## config.mk

```make
export PLATFORM = ihp-sg13g2
export DESIGN_NAME = eship_sched_follower
export DESIGN_NICKNAME = d
export VERILOG_FILES = /design/src/rtl/galaga_lib.sv /design/src/rtl/eship_sched_follower_fire_ctrl.sv /design/src/rtl/eship_sched_follower.sv
export SDC_FILE = /design/constraint.sdc
export NUM_CORES = 1
export LEC_CHECK = 0
export ABC_AREA = 1
export BUFFER_PORTS_ARGS = -buffer_cell sg13g2_buf_1
export CORE_AREA = 25 25 229 232
export CTS_BUF_LIST = sg13g2_buf_16
export CTS_CLUSTER_DIAMETER = 200
export DETAILED_ROUTE_END_ITERATION = 7
export DIE_AREA = 0 0 254 257
export GPL_ROUTABILITY_DRIVEN = 0
export PLACE_DENSITY = 0.59
export SYNTH_ARGS = -nofsm -noshare
export SYNTH_HDL_FRONTEND = slang
export SYNTH_SLANG_ARGS = --single-unit
```

## constraint.sdc

```tcl
create_clock -name Clk_i -period 3.25 [get_ports Clk_i]
set_input_delay 0.4875 -clock Clk_i [delete_from_list [all_inputs] [get_ports Clk_i]]
set_output_delay 0.4875 -clock Clk_i [all_outputs]
set_load 0.05 [all_outputs]
```

## src/rtl/galaga_lib.sv

```systemverilog
// Shared constants, ship life-cycle states and the schedule step clamp for the enemy-ship blocks.
package galaga_lib;
  localparam int SCHED_NM    = 20;
  localparam int NUM_ENEMIES = 8;

  localparam logic [9:0] SCR_XMIN = 10'd0;
  localparam logic [9:0] SCR_XMAX = 10'd620;
  localparam logic [9:0] SCR_YMIN = 10'd0;
  localparam logic [9:0] SCR_YMAX = 10'd460;

  typedef enum logic [1:0] {SPAWN, ACTIVE, EXPLODE, DEAD} ship_state_t;

  // Position is an unsigned screen coordinate; only the delta carries a sign.
  function automatic logic [9:0] step_clamp(input logic [9:0] pos, input logic [9:0] delta,
                                            input logic [9:0] lo, input logic [9:0] hi);
    logic signed [11:0] sum;
    sum = $signed({2'b00, pos}) + $signed({{2{delta[9]}}, delta});
    if (sum < $signed({2'b00, lo})) return lo;
    if (sum > $signed({2'b00, hi})) return hi;
    return sum[9:0];
  endfunction
endpackage

```

## src/rtl/eship_sched_follower_fire_ctrl.sv

```systemverilog
// eship_fire_ctrl: fire cooldown, FireReq/FireAck handshake and launch-position latch.
module eship_fire_ctrl
  import galaga_lib::*;
#(
  parameter int FIRE_COOLDOWN = 64
) (
  input  logic       clk_i,
  input  logic       rst_i,
  input  logic       clr_i,
  input  logic       fire_i,
  input  logic       kill_i,
  input  logic       ack_i,
  input  logic [9:0] x_i,
  input  logic [9:0] y_i,
  output logic       req_o,
  output logic [9:0] x_o,
  output logic [9:0] y_o
);
  localparam int CW = $clog2(FIRE_COOLDOWN + 1);

  logic [CW-1:0] cd_q, cd_d;
  logic          req_q, req_d;
  logic [9:0]    x_q, x_d, y_q, y_d;

  always_comb begin
    cd_d  = (cd_q != '0) ? cd_q - CW'(1) : cd_q;
    req_d = ack_i ? 1'b0 : req_q;
    x_d   = x_q;
    y_d   = y_q;
    // A flagged step during cooldown is simply dropped.
    if (fire_i && cd_q == '0) begin
      req_d = 1'b1;
      x_d   = x_i;
      y_d   = y_i;
      cd_d  = CW'(FIRE_COOLDOWN);
    end
    if (kill_i) req_d = 1'b0;
    if (clr_i)  cd_d  = '0;
  end

  always_ff @(posedge clk_i) begin
    if (rst_i) begin
      cd_q  <= '0;
      req_q <= 1'b0;
      x_q   <= '0;
      y_q   <= '0;
    end else begin
      cd_q  <= cd_d;
      req_q <= req_d;
      x_q   <= x_d;
      y_q   <= y_d;
    end
  end

  assign req_o = req_q;
  assign x_o   = x_q;
  assign y_o   = y_q;
endmodule

```

## src/rtl/eship_sched_follower.sv

```systemverilog
// Per-ship schedule follower: applies each new schedule step to the ship position and runs the
// spawn/active/explode/dead life cycle. Define ESHIP_RESPAWN_EN to let DEAD return to SPAWN.
module eship_sched_follower
  import galaga_lib::*;
#(
  parameter int         NM             = SCHED_NM,
  parameter logic [9:0] XMIN           = SCR_XMIN,
  parameter logic [9:0] XMAX           = SCR_XMAX,
  parameter logic [9:0] YMIN           = SCR_YMIN,
  parameter logic [9:0] YMAX           = SCR_YMAX,
  parameter int         EXPLODE_CYCLES = 32,
  parameter int         FIRE_COOLDOWN  = 64,
  parameter int         RESPAWN_CYCLES = 1024
) (
  input  logic                Clk_i,
  input  logic                Reset_i,
  input  logic [9:0]          ESchedCtr_i,
  input  logic [NM-1:0][9:0]  SchedX_i,
  input  logic [NM-1:0][9:0]  SchedY_i,
  input  logic [NM-1:0]       SchedFire_i,
  input  logic [9:0]          InitialX_i,
  input  logic [9:0]          InitialY_i,
  input  logic                Hit_i,
  input  logic                FireAck_i,
  output logic                FireReq_o,
  output logic [9:0]          FireX_o,
  output logic [9:0]          FireY_o,
  output logic [9:0]          ShipX_o,
  output logic [9:0]          ShipY_o,
  output logic                Alive_o,
  output logic                Exploding_o
);
  localparam int EW = $clog2(EXPLODE_CYCLES + 1);

  if (RESPAWN_CYCLES < 1) begin : g_bad_respawn
    $error("RESPAWN_CYCLES must be at least 1");
  end

  ship_state_t   state_q, state_d;
  logic [9:0]    x_q, x_d, y_q, y_d, ctr_q, ctr_d;
  logic [EW-1:0] ex_q, ex_d;
  logic [9:0]    dx, dy;
  logic          sfire, step, hit, fire;
`ifdef ESHIP_RESPAWN_EN
  localparam int RW = $clog2(RESPAWN_CYCLES + 1);
  logic [RW-1:0] resp_q, resp_d;
`endif

  // Out-of-range counter values fall through as a zero delta with no fire.
  always_comb begin
    dx    = '0;
    dy    = '0;
    sfire = 1'b0;
    for (int i = 0; i < NM; i++) begin
      if (ESchedCtr_i == 10'(i)) begin
        dx    = SchedX_i[i];
        dy    = SchedY_i[i];
        sfire = SchedFire_i[i];
      end
    end
  end

  assign hit  = (state_q == ACTIVE) && Hit_i;
  assign step = (state_q == ACTIVE) && (ESchedCtr_i != ctr_q) && !Hit_i;
  assign fire = step && sfire;

  always_ff @(posedge Clk_i) begin
    if (Reset_i) begin
      state_q <= SPAWN;
      x_q     <= '0;
      y_q     <= '0;
      ctr_q   <= '0;
      ex_q    <= '0;
`ifdef ESHIP_RESPAWN_EN
      resp_q  <= '0;
`endif
    end else begin
      state_q <= state_d;
      x_q     <= x_d;
      y_q     <= y_d;
      ctr_q   <= ctr_d;
      ex_q    <= ex_d;
`ifdef ESHIP_RESPAWN_EN
      resp_q  <= resp_d;
`endif
    end
  end

  always_comb begin
    state_d = state_q;
    ex_d    = '0;
`ifdef ESHIP_RESPAWN_EN
    resp_d  = '0;
`endif
    case (state_q)
      SPAWN:   state_d = ACTIVE;
      ACTIVE:  if (Hit_i) state_d = EXPLODE;
      EXPLODE: begin
        ex_d = ex_q + EW'(1);
        if (ex_q == EW'(EXPLODE_CYCLES - 1)) state_d = DEAD;
      end
      DEAD: begin
`ifdef ESHIP_RESPAWN_EN
        resp_d = resp_q + RW'(1);
        if (resp_q == RW'(RESPAWN_CYCLES - 1)) state_d = SPAWN;
`endif
      end
      default: state_d = SPAWN;
    endcase
  end

  // SPAWN snapshots the counter so the value present on entry is not applied as a step.
  always_comb begin
    x_d   = x_q;
    y_d   = y_q;
    ctr_d = ctr_q;
    if (state_q == SPAWN) begin
      x_d   = InitialX_i;
      y_d   = InitialY_i;
      ctr_d = ESchedCtr_i;
    end else if (state_q == ACTIVE) begin
      ctr_d = ESchedCtr_i;
      if (step) begin
        x_d = step_clamp(x_q, dx, XMIN, XMAX);
        y_d = step_clamp(y_q, dy, YMIN, YMAX);
      end
    end
  end

  always_comb begin
    Alive_o     = (state_q == ACTIVE);
    Exploding_o = (state_q == EXPLODE);
  end

  assign ShipX_o = x_q;
  assign ShipY_o = y_q;

  eship_fire_ctrl #(.FIRE_COOLDOWN(FIRE_COOLDOWN)) u_fire (
    .clk_i  (Clk_i),
    .rst_i  (Reset_i),
    .clr_i  (state_q == SPAWN),
    .fire_i (fire),
    .kill_i (hit),
    .ack_i  (FireAck_i),
    .x_i    (x_d),
    .y_i    (y_d),
    .req_o  (FireReq_o),
    .x_o    (FireX_o),
    .y_o    (FireY_o)
  );
endmodule

```

=== After elaboration in Yosys (flattened, before gate mapping) ===
Index checks and enable logic that the tools add are counted.

* $lt $le $gt $ge: 4
* Add/sub/neg operators: 4
* Mux-type cells: 101
* Equality and inequality tests: 25
* Bitwise logic cells: 1
* Reduce and logical (&&, ||, !) cells: 19

{| class="wikitable"
|+ Operators by type and width
! operator !! count
|-
| $mux W10 || 56
|-
| $eq A10 B4 Y1 const B || 8
|-
| $eq A10 B3 Y1 const B || 4
|-
| $eq A10 B5 Y1 const B || 4
|-
| $mux W1 || 40
|-
| $add A11 B10 Y12 || 2
|-
| $lt A12 B1 Y1 const B || 2
|-
| $eq A10 B2 Y1 const B || 2
|-
| $mux W7 || 2
|-
| $gt A12 B10 Y1 const B || 1
|-
| $gt A12 B11 Y1 const B || 1
|-
| $eq A10 B1 Y1 const B || 1
|-
| $logic_not A10 Y1 || 1
|-
| $ne A10 B10 Y1 || 1
|-
| $logic_not A7 Y1 || 1
|-
| $reduce_bool A7 Y1 || 1
|-
| $sub A7 B1 Y7 const B || 1
|-
| $add A6 B1 Y6 const B || 1
|-
| $eq A6 B5 Y1 const B || 1
|-
| $pmux W2 S3 || 1
|-
| $reduce_bool A2 Y1 || 3
|-
| $reduce_or A2 Y1 || 3
|-
| $logic_and A1 B1 Y1 || 5
|-
| $mux W2 || 2
|-
| 10 further kinds || 10
|}

* Register bits after elaboration: 66
* Logic and storage cells: 164

=== Logic depth before layout (Yosys ltp) ===
* Depth in word-level cells: 36
* Depth in mapped cells: 33
* Depth with buffers taken out: 32

=== Cells and area by module ===
A second synthesis with hierarchy kept.

* Cells, all modules: 1181
* Area total of the unflattened synthesis: 13051.1 um^2

{| class="wikitable"
|+ Modules (own cells, without submodules)
! module !! cells an instance !! area each (um^2) !! instances !! sequential area each (um^2)
|-
| eship_sched_follower || 1009 || 10512.7 || 1 || 1861.6
|-
| eship_fire_ctrl || 172 || 2538.3 || 1 || 1371.7
|}

=== Worst setup path before layout ===
OpenSTA, ideal clock, no wires.

* Path type: input port to flip-flop
* Start point: in ESchedCtr_i[3]
* End point: reg u_fire.y_q[0] (netlist: u_fire.y_o[0])
* Slack: 0.593 ns
* Required time: 3.127 ns
* Data arrival time: 2.534 ns
* Cell stages on the path: 31
* Buffers on the path: 2
* Library setup time: 0.123 ns
* Path through: buf_4 nor2_2 nand3_1 nor2_2 buf_4 nand2_2 nand2_1 nor2_1 nand2_1 nor2b_1 nand2_2 nand2_2 o21ai_1 nand2_2 nand2_2 nand2_1 nand2_2 nand2_2 nand2_2 nand2_1 nand2_2 nand2_2 nand2_2 nand2_2 nand2_2 nor2b_1 nor2_2 nand4_1 nand2_1 nand2_2 a21oi_2

* Word-level cells in the longest chain between the ends: 33
* Elaborated cells between the ends (all ways): 83
* Classes of those cells: add/sub (1); order compare (2); eq/ne (20); mux (55); reduce/logical (5)

{| class="wikitable"
|+ Ends and longest elaborated chain
! element !! RTL line !! text
|-
| start: declaration || eship_sched_follower.sv:17 || <nowiki>input logic [9:0] ESchedCtr_i,</nowiki>
|-
| $logic_not A10 Y1 || eship_sched_follower.sv:55 || <nowiki>if (ESchedCtr_i == 10'(i)) begin</nowiki>
|-
| $mux W10 (20 in a row) || eship_sched_follower.sv:55 ||
|-
| $add A11 B10 Y12 || galaga_lib.sv:17 || <nowiki>sum = $signed({2'b00, pos}) + $signed({{2{delta[9]}}, delta});</nowiki>
|-
| $gt A12 B10 Y1 || galaga_lib.sv:19 || <nowiki>if (sum > $signed({2'b00, hi})) return hi;</nowiki>
|-
| $mux W1 (2 in a row) || galaga_lib.sv:19 ||
|-
| $mux W1 || eship_sched_follower.sv:123 || <nowiki>if (step) begin</nowiki>
|-
| $mux W1 || eship_sched_follower.sv:121 || <nowiki>end else if (state_q == ACTIVE) begin</nowiki>
|-
| $mux W1 || eship_sched_follower.sv:117 || <nowiki>if (state_q == SPAWN) begin</nowiki>
|-
| $mux W10 || galaga_lib.sv:20 || <nowiki>return sum[9:0];</nowiki>
|-
| $mux W10 || galaga_lib.sv:19 ||
|-
| $mux W10 || eship_sched_follower.sv:123 ||
|-
| $mux W10 || eship_sched_follower.sv:121 ||
|-
| $mux W10 || eship_sched_follower.sv:117 ||
|-
| end signal: assignment || eship_sched_follower_fire_ctrl.sv:51 || <nowiki>y_q <= y_d;</nowiki>
|-
| end: declaration || eship_sched_follower_fire_ctrl.sv:23 || <nowiki>logic [9:0] x_q, x_d, y_q, y_d;</nowiki>
|}

Several ways; a longest one is shown, not always the timed one. The select of a mux whose other input is x is not followed.
A chain may end at the register's enable or synchronous reset.

=== Worst setup path after layout ===
* Start point: in ESchedCtr_i[8]
* End point: reg u_fire.x_q[8] (netlist: u_fire.x_o[8])

* Word-level cells in the longest chain between the ends: 33
* Elaborated cells between the ends (all ways): 83
* Classes of those cells: add/sub (1); order compare (2); eq/ne (20); mux (55); reduce/logical (5)

{| class="wikitable"
|+ Ends and longest elaborated chain
! element !! RTL line !! text
|-
| $logic_not A10 Y1 || eship_sched_follower.sv:55 ||
|-
| $mux W10 (20 in a row) || eship_sched_follower.sv:55 ||
|-
| $add A11 B10 Y12 || galaga_lib.sv:17 ||
|-
| $gt A12 B11 Y1 || galaga_lib.sv:19 ||
|-
| $mux W1 (2 in a row) || galaga_lib.sv:19 ||
|-
| $mux W1 || eship_sched_follower.sv:123 ||
|-
| $mux W1 || eship_sched_follower.sv:121 ||
|-
| $mux W1 || eship_sched_follower.sv:117 ||
|-
| $mux W10 || galaga_lib.sv:20 ||
|-
| $mux W10 || galaga_lib.sv:19 ||
|-
| $mux W10 || eship_sched_follower.sv:123 ||
|-
| $mux W10 || eship_sched_follower.sv:121 ||
|-
| $mux W10 || eship_sched_follower.sv:117 ||
|-
| end signal: assignment || eship_sched_follower_fire_ctrl.sv:45 || <nowiki>x_q <= '0;</nowiki>
|-
| end signal: assignment || eship_sched_follower_fire_ctrl.sv:50 || <nowiki>x_q <= x_d;</nowiki>
|-
| end: declaration || eship_sched_follower_fire_ctrl.sv:23 ||
|}

Several ways; a longest one is shown, not always the timed one. The select of a mux whose other input is x is not followed.

==> impl_results.md <==
- Vias in the first global route: ~10000
- Final setup fails: 0
- Clock latency on the worst-skew pair: 0.22 ns
- CP startpoint: ESchedCtr_i[8]
- Most frequent cells in the layout: 608 x buf_1, 208 x nand2_1, 97 x inv_1
- DRC Markers: 0
- Area contributors post-synth: dfrbpq_1 26%, nand2_1 13%, a22oi_1 8.3%, nand3_1 5.4%, o21ai_1 4.8%
- Largest net degree at the start of global routing: 17
- CP max FO: 8
- CTS tree: done
- Slew margin rel.: 85.0%
- Clock buffer depth: 2
- Area after DPL: 17000 µm²
- Setup CP Type: in -> reg
- Outcome: finished with violations
- Antenna-violating nets left: 0
- Filler cells: 2747
- Fmax: 324 MHz
- Top cell by count, worst path: nand2_2
- CTS Buf Count: 17
- Pre-Repair DR Iteration Count: 4
- Metal3 Track Usage GR: 21.1%
- Commonest non-fill, non-tap cell in the layout: buf_1
- Top-area cell type share of the netlist area: between 20% and 30%
- Vias per inst: 5.69
- IO buf count: 496
- WL per Instance: roughly 35 µm
- Min Tclk post-route: 3.08 ns
- Synthesized flop and latch total: 66
- CORE AREA: 41500 µm²
- Worst Hold Class: reg -> reg
- Layout cell share with drive strength beyond 1: under 10%
- Die area: 65300 µm²
- Max stage delay on crit path: 0.19 ns
- Tap Count: 0
- Initial drt markers: 742
- Tcrit/Tclk final: ~95%
- Sequential share of the synthesized area: 26.2%
- Post-route cell area: around 18000 µm²
- Synth warn: 1
- Tightest Pin Transition: 0.376 ns
- Max-fanout violation count: 1
- Worst Setup EP: u_fire.x_o[8]$_SDFFE_PP0P_
- DR vias: 10100
- Hold Buf Count CTS: 0
- Startpoint Class: input pin
- Starting Density: about 30%
- Nets: 2224
- CTS clk-pin slew, worst paths: around 0.02 ns
- Pwr per Cell Area: 158 nW/µm²
- Post-Syn Area per Cell: 11.4 µm²
- Slew Limit Fails: 0
- Diodes inserted: 0
- WL final: 62200 µm
- Cell taking the most area after synthesis: dfrbpq_1
- Power Total: just under 3 mW
- Post-Layout Cell Count: 1782
- Crit. End Element: flop
- Synth cell types: 34
- Worst R2R End: u_fire.x_o[8]$_SDFFE_PP0P_
- Syn-to-layout area delta: 48.2%
- Cells on worst reg2reg path: 22
- VDD IR max: around 0.0032 V
- Synth Instances: 1084
- Netlist Area Pre-Place: around 12000 µm²
- R2r setup slk: 1.37 ns
- Post-Place Cells: approximately 1700
- Failing checks: fanout limit
- Die Ht: 257 µm
- Final hold violation count: 0
- Critical path required time: around 3.3 ns
- Metal2 GRT Util: 26.9%
- CTS H-tree lvls: 4
- Metal4 usage: less than 1%
- Pleak: 1530 nW
- GR peak layer: Metal2
- GRT Util Overall: 12.0%
- Max stage delay cell, worst path: nand3_1
- Dpl hpwl: 55300 µm
- CTS Sinks: 66
- Die W: 254 µm
- Global-route wire length before repair: around 84000 µm
- Crit path DAT: approximately 3.2 ns
- Total gr overflow: 0
- Clk_skew: 0.00758 ns
- Root buf cell: buf_16
- Initial antenna violation count: 0
- R2r startpoint: ShipX_o[1]$_SDFF_PP0_
- Io pins: 497
- Number of max-cap violations: 0
- Rows: 54
[through the flow]
stage / hold slack [ns] / util (%) / setup WS (ns) / setup TNS [ns]
2_1_floorplan: 0.246 / - / 0.593 / 0
3_3_place_gp: 0.261 / 41.0 / -0.188 / -3.62
3_5_place_dp: 0.282 / 41.0 / -0.248 / -5.83
4_1_cts: 0.289 / 43.0 / 0.0718 / 0
5_1_grt: 0.309 / 44.1 / -0.0313 / -0.305
6_report: 0.288 / 44.1 / 0.167 / 0
[synth_stat cells (all sizes together)]
library cell  instances
nand2               272
a22oi                95
inv                  95
nor2                 88
nand3                73
a21oi                70
dfrbpq               66
o21ai                66
buf                  55
nor2b                45
nand4                33
nand2b               28
nor3                 22
xor2                 21
a221oi               17
xnor2                13
and2                  9
and4                  3
nor4                  3
a21o                  2
and3                  2
nand3b                2
or2                   2
or3                   1
tiehi                 1
[worst min path at each step]
stage          slack, ns  depth (start not counted)                 end          startpoint
2_1_floorplan       0.25                          1  ex_q[0]$_SDFF_PP0_  ex_q[0]$_SDFF_PP0_
3_3_place_gp        0.26                          1  ex_q[0]$_SDFF_PP0_  ex_q[0]$_SDFF_PP0_
3_5_place_dp        0.28                          1  ex_q[0]$_SDFF_PP0_  ex_q[0]$_SDFF_PP0_
4_1_cts             0.29                          1  ex_q[0]$_SDFF_PP0_  ex_q[0]$_SDFF_PP0_
5_1_grt             0.31                          1  ex_q[0]$_SDFF_PP0_  ex_q[0]$_SDFF_PP0_
6_report            0.29                          1  ex_q[0]$_SDFF_PP0_  ex_q[0]$_SDFF_PP0_
[sequential cells by signal (all words and copies together) (netlist names)]
register and cells:
ShipY_o 10, u_fire.x_o 10, ShipX_o 10, u_fire.cd_q 7, ctr_q 10, state_q 2
u_fire.y_o 10, ex_q 6, u_fire.req_o 1
[repair_timing]
item                                    4_1_cts  5_1_grt
pin swaps                                     0       23
resized for setup                             0       42
setup buffers                                 1       37
endpoints found under the setup margin        7       36
[area by class of cell]
| type | count | area [µm²] | share of cell area, % |
|---|---|---|---|
| flip-flops and latches | 66 | 3230 | 17.7 |
| multi-input cells | 867 | 8140 | 44.4 |
| tie cells | 66 | 479 | 2.62 |
| inverters | 95 | 543 | 2.96 |
| clock inverters | 14 | 76.2 | 0.416 |
| repair buffers | 657 | 5070 | 27.7 |
| clock buffers | 17 | 771 | 4.21 |
[metal layers]
metal / vias to the layer above / routed length (µm)
Metal1: 5065 / -
Metal2: 4694 / 28700
Metal3: 366 / 30100
Metal4: 16 / 3140
Metal5: - / 224
[worst max-delay path, delay by kind of cell]
family | cells | cell delay [ns]
AND/OR/NAND/NOR | 25 | 1.90
XOR/XNOR | 1 | 0.18
buffers and inverters | 4 | 0.40
AO/OA/AOI/OAI | 2 | 0.21
[power by group]
part	total (mW)	switching, mW	internal [mW]
Clock	1.07	0.305	0.766
Combinational	0.583	0.349	0.234
Sequential	1.23	0.0390	1.20
[cells by family after synthesis]
logic type / Yosys count / share of synthesized area (%)
simple gates: 583 / 40.4
compound gates: 250 / 20.8
buf+inv: 150 / 8.53
flops: 66 / 26.2
xor+xnor: 34 / 4.00
other cells: 1 / 0.0588
Power figures use the tool's default switching activity.
